$ cat src/rtl/selector_recuadros_if.sv
// Handshake bundle between the UI controller and the selector_recuadros focus/colour block.
interface selector_recuadros_if;
  logic        frame_tick;
  logic        btn_next;
  logic        btn_prev;
  logic        btn_enter;
  logic        btn_exit;
  logic [1:0]  sel_box;
  logic        edit_mode;
  logic [11:0] rgb_hora;
  logic [11:0] rgb_fecha;
  logic [11:0] rgb_timer;
  logic [11:0] rgb_config;

  modport master (
    output frame_tick, btn_next, btn_prev, btn_enter, btn_exit,
    input  sel_box, edit_mode, rgb_hora, rgb_fecha, rgb_timer, rgb_config
  );

  modport slave (
    input  frame_tick, btn_next, btn_prev, btn_enter, btn_exit,
    output sel_box, edit_mode, rgb_hora, rgb_fecha, rgb_timer, rgb_config
  );
endinterface

$ cat src/rtl/selector_recuadros.sv
// Focus sequencer over the four screen boxes with frame-synchronous border colours.
// Optional NAV idle timeout enabled by defining SELECTOR_TIMEOUT_EN.
module selector_recuadros #(
  parameter int          BLINK_FRAMES   = 30,
  parameter int          TIMEOUT_FRAMES = 600,
  parameter logic [11:0] HILITE_RGB     = 12'hFFF,
  parameter logic [11:0] RGB_HORA       = 12'hF00,
  parameter logic [11:0] RGB_FECHA      = 12'h00F,
  parameter logic [11:0] RGB_TIMER      = 12'h4F0,
  parameter logic [11:0] RGB_CONFIG     = 12'h0FF
) (
  input  logic               clk,
  input  logic               reset,
  selector_recuadros_if.slave bus
);

  localparam logic [1:0] ST_IDLE = 2'd0;
  localparam logic [1:0] ST_NAV  = 2'd1;
  localparam logic [1:0] ST_EDIT = 2'd2;

  localparam int         BW         = (BLINK_FRAMES > 1) ? $clog2(BLINK_FRAMES) : 1;
  localparam logic [BW-1:0] BLINK_LAST = BW'(BLINK_FRAMES - 1);

  function automatic logic [11:0] default_rgb(input logic [1:0] idx);
    logic [11:0] c;
    case (idx)
      2'd0:    c = RGB_HORA;
      2'd1:    c = RGB_FECHA;
      2'd2:    c = RGB_TIMER;
      2'd3:    c = RGB_CONFIG;
      default: c = RGB_HORA;
    endcase
    return c;
  endfunction

  logic [1:0]    state_r, state_s;
  logic [1:0]    sel_r, sel_s;
  logic          edit_r;
  logic [BW-1:0] blink_cnt_r, blink_cnt_s;
  logic          phase_r, phase_s;
  logic [11:0]   rgb_r [4];
  logic [11:0]   tgt_s [4];
  logic          do_exit_s, do_enter_s, do_next_s, do_prev_s, any_btn_s;

  // Button priority decode: exit > enter > next > prev, next+prev together cancel.
  always_comb begin
    do_exit_s  = bus.btn_exit;
    do_enter_s = !bus.btn_exit && bus.btn_enter;
    do_next_s  = !bus.btn_exit && !bus.btn_enter && bus.btn_next && !bus.btn_prev;
    do_prev_s  = !bus.btn_exit && !bus.btn_enter && bus.btn_prev && !bus.btn_next;
    any_btn_s  = bus.btn_exit | bus.btn_enter | bus.btn_next | bus.btn_prev;
  end

`ifdef SELECTOR_TIMEOUT_EN
  localparam int           TW      = $clog2(TIMEOUT_FRAMES + 1);
  localparam logic [TW-1:0] TO_LAST = TW'(TIMEOUT_FRAMES - 1);
  logic [TW-1:0] to_cnt_r, to_cnt_s;
  logic          to_hit_s;

  // NAV idle counter: any button pulse (even an ignored one) restarts it.
  always_comb begin
    to_hit_s = 1'b0;
    if (state_r != ST_NAV || any_btn_s) begin
      to_cnt_s = '0;
    end else if (bus.frame_tick) begin
      to_hit_s = (to_cnt_r == TO_LAST);
      to_cnt_s = to_hit_s ? '0 : to_cnt_r + TW'(1);
    end else begin
      to_cnt_s = to_cnt_r;
    end
  end

  // Idle counter register.
  always_ff @(posedge clk or posedge reset) begin
    if (reset) to_cnt_r <= '0;
    else       to_cnt_r <= to_cnt_s;
  end
`endif

  // Next-state, focus and blink logic.
  always_comb begin
    state_s     = state_r;
    sel_s       = sel_r;
    blink_cnt_s = blink_cnt_r;
    phase_s     = phase_r;
    case (state_r)
      ST_IDLE: begin
        if (do_enter_s || do_next_s || do_prev_s) state_s = ST_NAV;
        else                                       state_s = ST_IDLE;
      end
      ST_NAV: begin
        if (do_exit_s) begin
          state_s = ST_IDLE;
        end else if (do_enter_s) begin
          state_s     = ST_EDIT;
          blink_cnt_s = '0;
          phase_s     = 1'b1;
        end else if (do_next_s) begin
          sel_s = sel_r + 2'd1;
        end else if (do_prev_s) begin
          sel_s = sel_r - 2'd1;
        end else begin
`ifdef SELECTOR_TIMEOUT_EN
          if (to_hit_s) state_s = ST_IDLE;
          else          state_s = ST_NAV;
`else
          state_s = ST_NAV;
`endif
        end
      end
      ST_EDIT: begin
        if (do_exit_s) begin
          state_s     = ST_NAV;
          blink_cnt_s = '0;
          phase_s     = 1'b1;
        end else if (bus.frame_tick) begin
          if (blink_cnt_r == BLINK_LAST) begin
            blink_cnt_s = '0;
            phase_s     = ~phase_r;
          end else begin
            blink_cnt_s = blink_cnt_r + BW'(1);
          end
        end else begin
          blink_cnt_s = blink_cnt_r;
        end
      end
      default: begin
        state_s     = ST_IDLE;
        blink_cnt_s = '0;
        phase_s     = 1'b1;
      end
    endcase
  end

  // Colour target from the current (pre-button) state.
  always_comb begin
    for (int i = 0; i < 4; i++) begin
      if ((sel_r == 2'(i)) &&
          ((state_r == ST_NAV) || ((state_r == ST_EDIT) && phase_r)))
        tgt_s[i] = HILITE_RGB;
      else
        tgt_s[i] = default_rgb(2'(i));
    end
  end

  // Control state registers.
  always_ff @(posedge clk or posedge reset) begin
    if (reset) begin
      state_r     <= ST_IDLE;
      sel_r       <= 2'd0;
      edit_r      <= 1'b0;
      blink_cnt_r <= '0;
      phase_r     <= 1'b1;
    end else begin
      state_r     <= state_s;
      sel_r       <= sel_s;
      edit_r      <= (state_s == ST_EDIT);
      blink_cnt_r <= blink_cnt_s;
      phase_r     <= phase_s;
    end
  end

  // Colours only move in vertical blank so a frame never tears.
  always_ff @(posedge clk or posedge reset) begin
    if (reset) begin
      for (int i = 0; i < 4; i++) rgb_r[i] <= default_rgb(2'(i));
    end else if (bus.frame_tick) begin
      for (int i = 0; i < 4; i++) rgb_r[i] <= tgt_s[i];
    end
  end

  assign bus.sel_box    = sel_r;
  assign bus.edit_mode  = edit_r;
  assign bus.rgb_hora   = rgb_r[0];
  assign bus.rgb_fecha  = rgb_r[1];
  assign bus.rgb_timer  = rgb_r[2];
  assign bus.rgb_config = rgb_r[3];

endmodule
$ cat src/flat_wrapper.sv
// flat-port wrapper written by rule: the top's interface ports become plain ports
module selector_recuadros_flat 
#(
  parameter int          BLINK_FRAMES   = 30,
  parameter int          TIMEOUT_FRAMES = 600,
  parameter logic [11:0] HILITE_RGB     = 12'hFFF,
  parameter logic [11:0] RGB_HORA       = 12'hF00,
  parameter logic [11:0] RGB_FECHA      = 12'h00F,
  parameter logic [11:0] RGB_TIMER      = 12'h4F0,
  parameter logic [11:0] RGB_CONFIG     = 12'h0FF
)
  (clk, reset, bus_frame_tick, bus_btn_next, bus_btn_prev, bus_btn_enter, bus_btn_exit, bus_sel_box, bus_edit_mode, bus_rgb_hora, bus_rgb_fecha, bus_rgb_timer, bus_rgb_config);
  selector_recuadros_if bus_i ();
  input  logic clk;
  input  logic reset;
  input wire logic [$bits(bus_i.frame_tick)-1:0] bus_frame_tick;
  input wire logic [$bits(bus_i.btn_next)-1:0] bus_btn_next;
  input wire logic [$bits(bus_i.btn_prev)-1:0] bus_btn_prev;
  input wire logic [$bits(bus_i.btn_enter)-1:0] bus_btn_enter;
  input wire logic [$bits(bus_i.btn_exit)-1:0] bus_btn_exit;
  output wire logic [$bits(bus_i.sel_box)-1:0] bus_sel_box;
  output wire logic [$bits(bus_i.edit_mode)-1:0] bus_edit_mode;
  output wire logic [$bits(bus_i.rgb_hora)-1:0] bus_rgb_hora;
  output wire logic [$bits(bus_i.rgb_fecha)-1:0] bus_rgb_fecha;
  output wire logic [$bits(bus_i.rgb_timer)-1:0] bus_rgb_timer;
  output wire logic [$bits(bus_i.rgb_config)-1:0] bus_rgb_config;
  assign bus_i.frame_tick = bus_frame_tick;
  assign bus_i.btn_next = bus_btn_next;
  assign bus_i.btn_prev = bus_btn_prev;
  assign bus_i.btn_enter = bus_btn_enter;
  assign bus_i.btn_exit = bus_btn_exit;
  assign bus_sel_box = bus_i.sel_box;
  assign bus_edit_mode = bus_i.edit_mode;
  assign bus_rgb_hora = bus_i.rgb_hora;
  assign bus_rgb_fecha = bus_i.rgb_fecha;
  assign bus_rgb_timer = bus_i.rgb_timer;
  assign bus_rgb_config = bus_i.rgb_config;
  selector_recuadros #(.BLINK_FRAMES(BLINK_FRAMES), .TIMEOUT_FRAMES(TIMEOUT_FRAMES), .HILITE_RGB(HILITE_RGB), .RGB_HORA(RGB_HORA), .RGB_FECHA(RGB_FECHA), .RGB_TIMER(RGB_TIMER), .RGB_CONFIG(RGB_CONFIG)) u_core (.clk(clk), .reset(reset), .bus(bus_i));
endmodule
$ cat config.mk
export PLATFORM = ihp-sg13g2
export DESIGN_NAME = selector_recuadros_flat
export DESIGN_NICKNAME = d
export VERILOG_FILES = /design/src/rtl/selector_recuadros_if.sv /design/src/rtl/selector_recuadros.sv /design/src/flat_wrapper.sv
export SDC_FILE = /design/constraint.sdc
export NUM_CORES = 1
export LEC_CHECK = 0
export BUFFER_PORTS_ARGS = -buffer_cell sg13g2_buf_2
export CORE_MARGIN = 24
export CORE_UTILIZATION = 35
export CTS_BUF_LIST = sg13g2_buf_4 sg13g2_buf_8
export CTS_CLUSTER_SIZE = 5
export DETAILED_ROUTE_END_ITERATION = 8
export GPL_TIMING_DRIVEN = 0
export PLACE_DENSITY = 0.69
export RECOVER_POWER = 100
export SLEW_MARGIN = 20
export SYNTH_ARGS = -nofsm -noshare
export SYNTH_HDL_FRONTEND = slang
export SYNTH_SLANG_ARGS = --single-unit
$ cat constraint.sdc
create_clock -name clk -period 1.1 [get_ports clk]
set_input_delay 0.165 -clock clk [delete_from_list [all_inputs] [get_ports clk]]
set_output_delay 0.165 -clock clk [all_outputs]
set_load 0.05 [all_outputs]
==> run summary, run 1 <==
Final setup skew -> 0.787 ps
Worst Path Required -> 1160 ps
Post-Syn Area per Cell -> 13.3 µm²
DRT Metal2 WL -> 1850 µm
Inserted Clock Buffers -> 3
H-tree depth -> 1
Yosys top cell by area -> dfrbpq_1
Metal3 wire len -> 2290 µm
Vias in the first global route -> 985
Mux cell area share after synthesis -> 0.0298
Fin crit share -> 0.944
Clock transition at path regs -> 50 ps
Max-Cap Viols -> 0
Critical path, cell by cell -> nand4_1, nor4_2, or2_2, mux2_1
Yosys warnings -> 1
Simple logic cell fraction of the synthesized area -> 0.208
TritonCTS clock tree -> built
Chip Height -> 120 µm
Post-route DRC -> 0
CP max stage delay -> 230 ps
CP Max Fanout -> 6
Pleak -> 0.168 µW
DRT iter0 DRCs -> 27
Main combinational cell family by area after synthesis -> buffers and inverters
Setup violators final -> 0
I/O pin cnt -> 58
Initial antenna violation count -> 0
Pin count of the biggest net entering global routing -> 9
R2R Path Start -> u_core.blink_cnt_r[2]
Compound-Gate Fraction of Synth Area -> 0.122
Rel. slew slack -> 0.903
Max-fanout violation count -> 0
Synth Instances -> 137
DRT Pass-1 Iters -> 3
Initial Util -> 0.373
Grt total ovfl -> 0
Diode count -> 0
Vias per inst -> 4.49
Clk buf depth -> 2
Worst R2R Setup Slack -> 60 ps
Area share of the largest cell type after synthesis -> 0.375
Worst setup path class -> register to register
Worst-Skew Late Latency -> 170 ps
Full die area -> 14500 µm²
Total GRT Usage -> 0.0398
F_max -> 0.963 GHz
Core Util, Final -> 0.486
Worst setup SP type -> register
Core Region -> 4900 µm²
Clock sinks -> 14
Placer Congestion -> 0.595
Cell Area, Synth -> 1830 µm²
Netlist cell types -> 28
Fraction of layout instances using a drive strength above 1 -> 0.0870
Post-route setup TNS -> 0 ps
Die Wd -> 120 µm
Placement Setup Slack -> -57.4 ps
Drt wl/cell -> 20.0 µm
PnR worst setup slack -> 61.6 ps
First-pass GRT wire length -> 6330 µm
PnR Total Power -> 2240 µW
Crit path time final -> 1040 ps
HP Class -> input port to register
Root Buffer Master -> buf_4
Ranking of synthesized cells by area -> dfrbpq_1 (38%), buf_1 (17%), o21ai_1 (5.5%)
VDD IR max -> 0.00487 V
CP Capture Type -> register
Worst Tran Pin Value -> 242 ps
Area grow syn2layout -> 30.2%
DP Wirelength -> 3550 µm
Metal4 WL post-DR -> 14 µm
Final Max Tran Viols -> 0
Status -> complete, no violations
Fin. Hold Viols -> 0
N_taps -> 0
CP startpoint -> u_core.blink_cnt_r[2]
Worst Path Arrival -> 1100 ps
Slowest CP cell -> dfrbpq_1
PwrDens -> 941 nW/µm²
Most frequent cells in the layout -> buf_1 (85), tiehi (21), dfrbpq_1 (14)
Commonest non-fill, non-tap cell in the layout -> buf_1
FP Rows -> 18
Fin nets -> 216
Hold_sp -> bus_btn_exit
Sequential share of the synthesized area -> 0.375
Fin Hold WS -> 103 ps
Via count -> 929
XOR/XNOR Fraction of Synth Area -> 0.0238
Overall routed net length -> 4150 µm
IO Port Bufs -> 34
Yosys reg bits -> 14
Routed Antenna Nets -> 0
## layout make-up
class / count / area [µm²]
flip-flops and latches: 14 / 686
inverters: 5 / 29.0
fillers: 309 / 2520
repair buffers: 47 / 357
multi-input cells: 69 / 708
plain buffers: 48 / 405
tie cells: 21 / 152
clock buffers: 3 / 43.5
## power breakdown
part           internal [µW]  switching (µW)
Combinational            312             770
Sequential               867            87.9
Clock                    101             101
## final timing paths
path / to / depth (start not counted)
max in group asynchronous: u_core.phase_r / 3
max reg2reg: u_core.phase_r / 4
min in group asynchronous: u_core.blink_cnt_r[0] / 3
min reg2reg: u_core.bus.sel_box[1] / 1
min: u_core.bus.edit_mode / 2
max: u_core.phase_r / 4
## worst max-delay path, delay by kind of cell (launching register included)
kind	cells	cell delay, ps
and+or+nand+nor	3	540
muxes	1	160
DFF	1	230
## per-stage QoR
step / instance area, µm² / instances
floorplan: 1970 / 157
global placement: 2280 / 191
detailed placement: 2350 / 200
CTS: 2390 / 203
global route: 2380 / 207
finish: 2380 / 207
## state kept, by name, indices dropped and copies added (netlist names)
signal,count
u_core.bus.rgb_config,1
u_core.phase_r,1
u_core.bus.rgb_fecha,1
u_core.bus.rgb_timer,1
u_core.bus.sel_box,2
u_core.blink_cnt_r,5
u_core.bus.edit_mode,1
u_core.bus.rgb_hora,1
u_core.state_r,1
## per-layer routing
layer / GRT usage / up-vias / share of wire
Metal5: 0 / - / 0
Metal4: 0 / 0 / 0.0034
Metal3: 0.0739 / 2 / 0.55
Metal2: 0.0862 / 387 / 0.45
Metal1: - / 540 / -
## what timing repair did
action,CTS,global route
hold buffers,0,0
pin swaps,0,3
setup buffers,0,4
resized for setup,1,3
setup endpoints to repair,1,5
## cell usage after synthesis
cell type	count
buf_1	44
dfrbpq_1	14
o21ai_1	11
nand2b_1	9
a21oi_1	8
nand3_1	6
inv_1	4
nand2_1	4
nor2_1	4
nor3_1	4
buf_8	3
mux2_1	3
nor2b_1	3
or2_1	3
a21o_1	2
nand3b_1	2
xnor2_1	2
a21oi_2	1
a22oi_1	1
and3_1	1
and4_1	1
buf_4	1
inv_2	1
nand4_1	1
nor4_2	1
or2_2	1
tiehi	1
xor2_1	1
## logic make-up after synthesis
group	after synthesis
other cells	1
simple gates	40
compound gates	23
mux	3
xor+xnor	3
flops	14
buf+inv	53
No activity file was read; power rests on OpenSTA's default activity.
==> inputs of run 2 (changes only) <==
--- a/config.mk
+++ b/config.mk
@@ -6,15 +6,16 @@
 export NUM_CORES = 1
 export LEC_CHECK = 0
 export BUFFER_PORTS_ARGS = -buffer_cell sg13g2_buf_2
-export CORE_MARGIN = 24
-export CORE_UTILIZATION = 35
+export CORE_MARGIN = 20
+export CORE_UTILIZATION = 45
 export CTS_BUF_LIST = sg13g2_buf_4 sg13g2_buf_8
 export CTS_CLUSTER_SIZE = 5
 export DETAILED_ROUTE_END_ITERATION = 8
 export GPL_TIMING_DRIVEN = 0
-export PLACE_DENSITY = 0.69
+export PLACE_DENSITY = 0.84
 export RECOVER_POWER = 100
 export SLEW_MARGIN = 20
 export SYNTH_ARGS = -nofsm -noshare
 export SYNTH_HDL_FRONTEND = slang
 export SYNTH_SLANG_ARGS = --single-unit
+export TNS_END_PERCENT = 5
==> run 2 against run 1 <==
- combinational power is essentially flat
- power increased by 0.24%
- die area down 26%
- register-to-register slack is essentially flat
- sequential power is essentially flat
- sequential share of layout area up 0.25 points
- flip-flop and latch count stayed put
- core utilization is 13 points higher
- first-iteration DRC count is 110% higher
- critical path type unchanged
- critical endpoint is now u_core.bus.rgb_timer[9]
==> run summary, run 2 (synthesis gave the netlist of run 1 again) <==
Final setup skew -> 3.73 ps
Chip Height -> 104 µm
RSZ-0062 raised after global routing -> true
DRT iter0 DRCs -> 57
Reg2reg path depth -> 6
Overall routed net length -> 4280 µm
Area grow syn2layout -> 29.4%
N_taps -> 0
Register area -> 688 µm²
FILL cells -> 224
CP Max Fanout -> 8
R2R Path Start -> u_core.bus.edit_mode
I/O pin cnt -> 58
Most frequent cells in the layout -> buf_1 (83), tiehi (21), dfrbpq_1 (13)
Hold depth -> 4
First-pass GRT wire length -> 6510 µm
Initial antenna violation count -> 0
Setup violators final -> 0
Worst Path Required -> 1140 ps
Commonest non-fill, non-tap cell in the layout -> buf_1
Vias per inst -> 4.86
Final instance area -> 2370 µm²
Hold_sp -> bus_btn_exit
Number of flip-flops under the largest register name -> 5
Placer Congestion -> 0.574
Fraction of layout instances using a drive strength above 1 -> 0.0922
Diode count -> 0
Clk buf depth -> 2
Biggest register -> u_core.blink_cnt_r
Pin count of the biggest net entering global routing -> 9
PnR worst setup slack -> 46.8 ps
Core Region -> 3830 µm²
Worst Tran Pin Value -> 242 ps
Root Buffer Master -> buf_4
Rel. slew slack -> 0.903
Drt wl/cell -> 20.8 µm
PwrDens -> 949 nW/µm²
Pleak -> 0.102 µW
Die Wd -> 104 µm
Clock sinks -> 14
Placement Setup Slack -> -40.5 ps
H-tree depth -> 1
Initial Util -> 0.477
Fin. Hold Viols -> 0
Crit path time final -> 1050 ps
CP Capture Type -> register
Final Max Tran Viols -> 0
FP Rows -> 16
Worst R2R End -> u_core.bus.rgb_timer[9]
DRT Pass-1 Iters -> 4
Placed cell area -> 2350 µm²
HP Class -> input port to register
Routed Antenna Nets -> 0
DP Wirelength -> 3510 µm
TritonCTS clock tree -> built
Full die area -> 10800 µm²
Vias in the first global route -> 950
Inserted Clock Buffers -> 3
Worst Path Arrival -> 1100 ps
Worst-Skew Late Latency -> 180 ps
Fin nets -> 215
F_max -> 0.950 GHz
Hold buffer count at cts -> 0
Status -> complete, no violations
Total GRT Usage -> 0.0563
Worst R2R Setup Slack -> 50 ps
Via count -> 1001
Grt total ovfl -> 0
VDD IR max -> 0.00577 V
Post-route DRC -> 0
Max-Cap Viols -> 0
IO Port Bufs -> 34
Worst setup path class -> register to register
Clock transition at path regs -> 50 ps
Worst setup SP type -> register
Max-fanout violation count -> 0
Multi-input gate area -> 702 µm²
Hold EP -> u_core.blink_cnt_r[0]
Fin crit share -> 0.957
-- run 2: routing by layer --
layer | GRT usage | wire length (µm)
Metal2 | 0.144 | 2080
Metal4 | 0.00229 | 167
Metal3 | 0.0872 | 2040
Metal5 | 0 | 0
-- run 2: through the flow --
step | cells | utilization | hold WS (ps) | TNS, ps | total power, µW
2_1_floorplan | 157 | - | 281 | 0 | 1800
3_3_place_gp | 191 | 0.596 | 294 | 0 | 2060
3_5_place_dp | 200 | 0.613 | 299 | -40.5 | 2110
4_1_cts | 203 | 0.625 | 201 | 0 | 2310
5_1_grt | 206 | 0.617 | 211 | -6.91 | 2350
6_report | 206 | 0.617 | 198 | 0 | 2240
-- run 2: how the worst max path moves through the flow --
stage	start	to	slack, ps
floorplan	u_core.bus.edit_mode	u_core.phase_r	20
global placement	u_core.blink_cnt_r[2]	u_core.phase_r	140
detailed placement	u_core.bus.edit_mode	u_core.phase_r	-40
CTS	u_core.bus.edit_mode	u_core.phase_r	20
global route	u_core.bus.edit_mode	u_core.bus.rgb_config[10]	-4
finish	u_core.bus.edit_mode	u_core.bus.rgb_timer[9]	50
-- run 2: report_power, final --
group	switching [µW]	internal (µW)	total, µW
Sequential	88.5	868	957
Combinational	777	310	1090
Clock	100	101	201
-- run 2: final cells by class --
| type | count | share of cell area |
|---|---|---|
| Buffer | 48 | 0.171 |
| Clock buffer | 3 | 0.0184 |
| Inverter | 5 | 0.0123 |
| Multi-Input combinational cell | 69 | 0.297 |
| Sequential cell | 14 | 0.291 |
| Tie cell | 21 | 0.0644 |
| Timing Repair Buffer | 46 | 0.146 |
-- run 2: worst max-delay path, stage by stage (launching register included) --
cell,delay (ps)
dfrbpq_2,200
buf_8,70
buf_2,110
nand2b_1,110
o21ai_1,170
nand3_1,150
o21ai_1,110
-- run 2: repair_timing --
action | 4_1_cts | 5_1_grt
resized for setup | 1 | 2
setup buffers | 0 | 3
setup endpoints to repair | 4 | 7
pin swaps | 0 | 3
==> inputs of run 3 (changes only) <==
--- a/config.mk
+++ b/config.mk
@@ -12,8 +12,10 @@
 export CTS_CLUSTER_SIZE = 5
 export DETAILED_ROUTE_END_ITERATION = 8
 export GPL_TIMING_DRIVEN = 0
-export PLACE_DENSITY = 0.84
+export MAX_ROUTING_LAYER = Metal4
+export PLACE_DENSITY = 0.8
 export RECOVER_POWER = 100
+export SETUP_SLACK_MARGIN = 0.05
 export SLEW_MARGIN = 20
 export SYNTH_ARGS = -nofsm -noshare
 export SYNTH_HDL_FRONTEND = slang
==> run 3 against run 2 <==
- highest routed layer unchanged
- combinational power barely moved
- power rose by 0.62%
- setup slack improved by 37 ps
- final area rose by 0.46%
- largest cell class unchanged
==> run summary, run 3 (synthesis gave the netlist of run 1 again) <==
CP Capture Type -> register
Placer Congestion -> 0.721
PnR worst setup slack -> 83.7 ps
Max-Cap Viols -> 0
CP max stage delay -> 210 ps
I/O pin cnt -> 58
Fin crit share -> 0.924
Final Non-Filler Cells -> 206
Commonest non-fill, non-tap cell in the layout -> buf_1
First-pass GRT wire length -> 6320 µm
PwrDens -> 950 nW/µm²
Via count -> 973
Placement Setup Slack -> -44.6 ps
Total GRT Usage -> 0.0763
Grt total ovfl -> 0
Inserted Clock Buffers -> 3
Pleak -> 0.102 µW
Max-fanout violation count -> 0
PnR Total Power -> 2260 µW
Root Buffer Master -> buf_4
HP Class -> input port to register
DRT iter0 DRCs -> 43
RSZ-0062 raised after global routing -> true
FP Rows -> 16
Worst Path Required -> 1160 ps
Clock sinks -> 14
IO Port Bufs -> 34
Clk buf depth -> 2
Overall routed net length -> 4090 µm
Biggest register -> u_core.blink_cnt_r
Initial Util -> 0.477
Slowest CP cell -> dfrbpq_1
Pin count of the biggest net entering global routing -> 9
H-tree depth -> 1
CP startpoint -> u_core.bus.edit_mode
Multi-input gate area -> 708 µm²
DP Wirelength -> 3410 µm
Register area -> 689 µm²
Final Max Tran Viols -> 0
Final setup skew -> 1.64 ps
TritonCTS clock tree -> built
Worst Tran Pin Value -> 235 ps
Clock transition at path regs -> 50 ps
Drt wl/cell -> 19.9 µm
VDD IR max -> 0.00374 V
F_max -> 0.984 GHz
FILL cells -> 222
Final instance area -> 2380 µm²
DRT Pass-1 Iters -> 4
Setup violators final -> 0
R2R Path Start -> u_core.bus.edit_mode
CP Max Fanout -> 8
Crit path time final -> 1020 ps
Vias per inst -> 4.72
Hold buffer count at cts -> 0
Fin. Hold Viols -> 0
Full die area -> 10800 µm²
Die Wd -> 104 µm
Rel. slew slack -> 0.906
Worst R2R Setup Slack -> 80 ps
N_taps -> 0
Diode count -> 0
Post-route DRC -> 0
Vias in the first global route -> 955
Initial antenna violation count -> 0
Fin Hold WS -> 189 ps
Number of flip-flops under the largest register name -> 5
Routed Antenna Nets -> 0
Critical path, cell by cell -> buf_8, buf_4, inv_2, nor4_2, or2_2, mux2_1
Reg2reg path depth -> 6
Placed Cells -> 200
Chip Height -> 104 µm
Fin nets -> 214
Hold_sp -> bus_btn_exit
Placed cell area -> 2350 µm²
Fraction of layout instances using a drive strength above 1 -> 0.102
Worst Path Arrival -> 1080 ps
Worst setup path class -> register to register
Worst-Skew Late Latency -> 180 ps
Area grow syn2layout -> 30.0%
Core Region -> 3830 µm²
Most frequent cells in the layout -> buf_1 (82), tiehi (21), dfrbpq_1 (12)
Worst setup SP type -> register
Status -> complete, no violations
Hold depth -> 4
[run 3: cell count changes in the layout (fill, tap and decap cells not counted), sizes merged]
cell	change
buf	-1
inv	+1
[run 3: worst max-delay path, delay by kind of cell (launching register included)]
family                 cells  cell delay [ps]
DFF                        1              210
muxes                      1              160
and+or+nand+nor            2              280
buffers and inverters      3              250
[run 3: worst paths after layout]
path / to
hold / removal: u_core.blink_cnt_r[0]
hold reg to reg: u_core.bus.sel_box[1]
setup / recovery: u_core.phase_r
min in group asynchronous: u_core.blink_cnt_r[3]
max in group asynchronous: u_core.bus.rgb_timer[9]
setup reg to reg: u_core.phase_r
[run 3: stage by stage]
stage | util | TNS [ps]
finish | 0.620 | 0
global route | 0.620 | 0
CTS | 0.628 | 0
detailed placement | 0.613 | -44.6
global placement | 0.596 | 0
floorplan | - | 0
[run 3: area by class of cell]
cell class / count / share of cell area
multi-input combinational: 69 / 0.298
sequential: 14 / 0.290
buffer: 48 / 0.170
timing repair buffer: 45 / 0.145
tie: 21 / 0.0641
clock buffer: 3 / 0.0183
inverter: 5 / 0.0122
clock inverter: 1 / 0.00229
[run 3: what timing repair did]
item                       in CTS  in global routing
resized for setup               1                  7
pin swaps                       1                  4
setup buffers                   1                  1
setup endpoints to repair       6                 10
[run 3: power breakdown]
group / total, µW / internal, µW / switching (µW)
combinational: 1090 / 316 / 776
clock: 210 / 104 / 106
sequential: 956 / 870 / 86.0
total: 2260 / 1290 / 969
[run 3: metal layers]
metal | share of wire | routed length, µm | track usage | vias to the layer above
Metal5 | 0 | 0 | - | -
Metal4 | 0.018 | 75 | 0 | 0
Metal3 | 0.48 | 1980 | 0.0851 | 13
Metal2 | 0.50 | 2040 | 0.141 | 423
Metal1 | - | - | - | 537
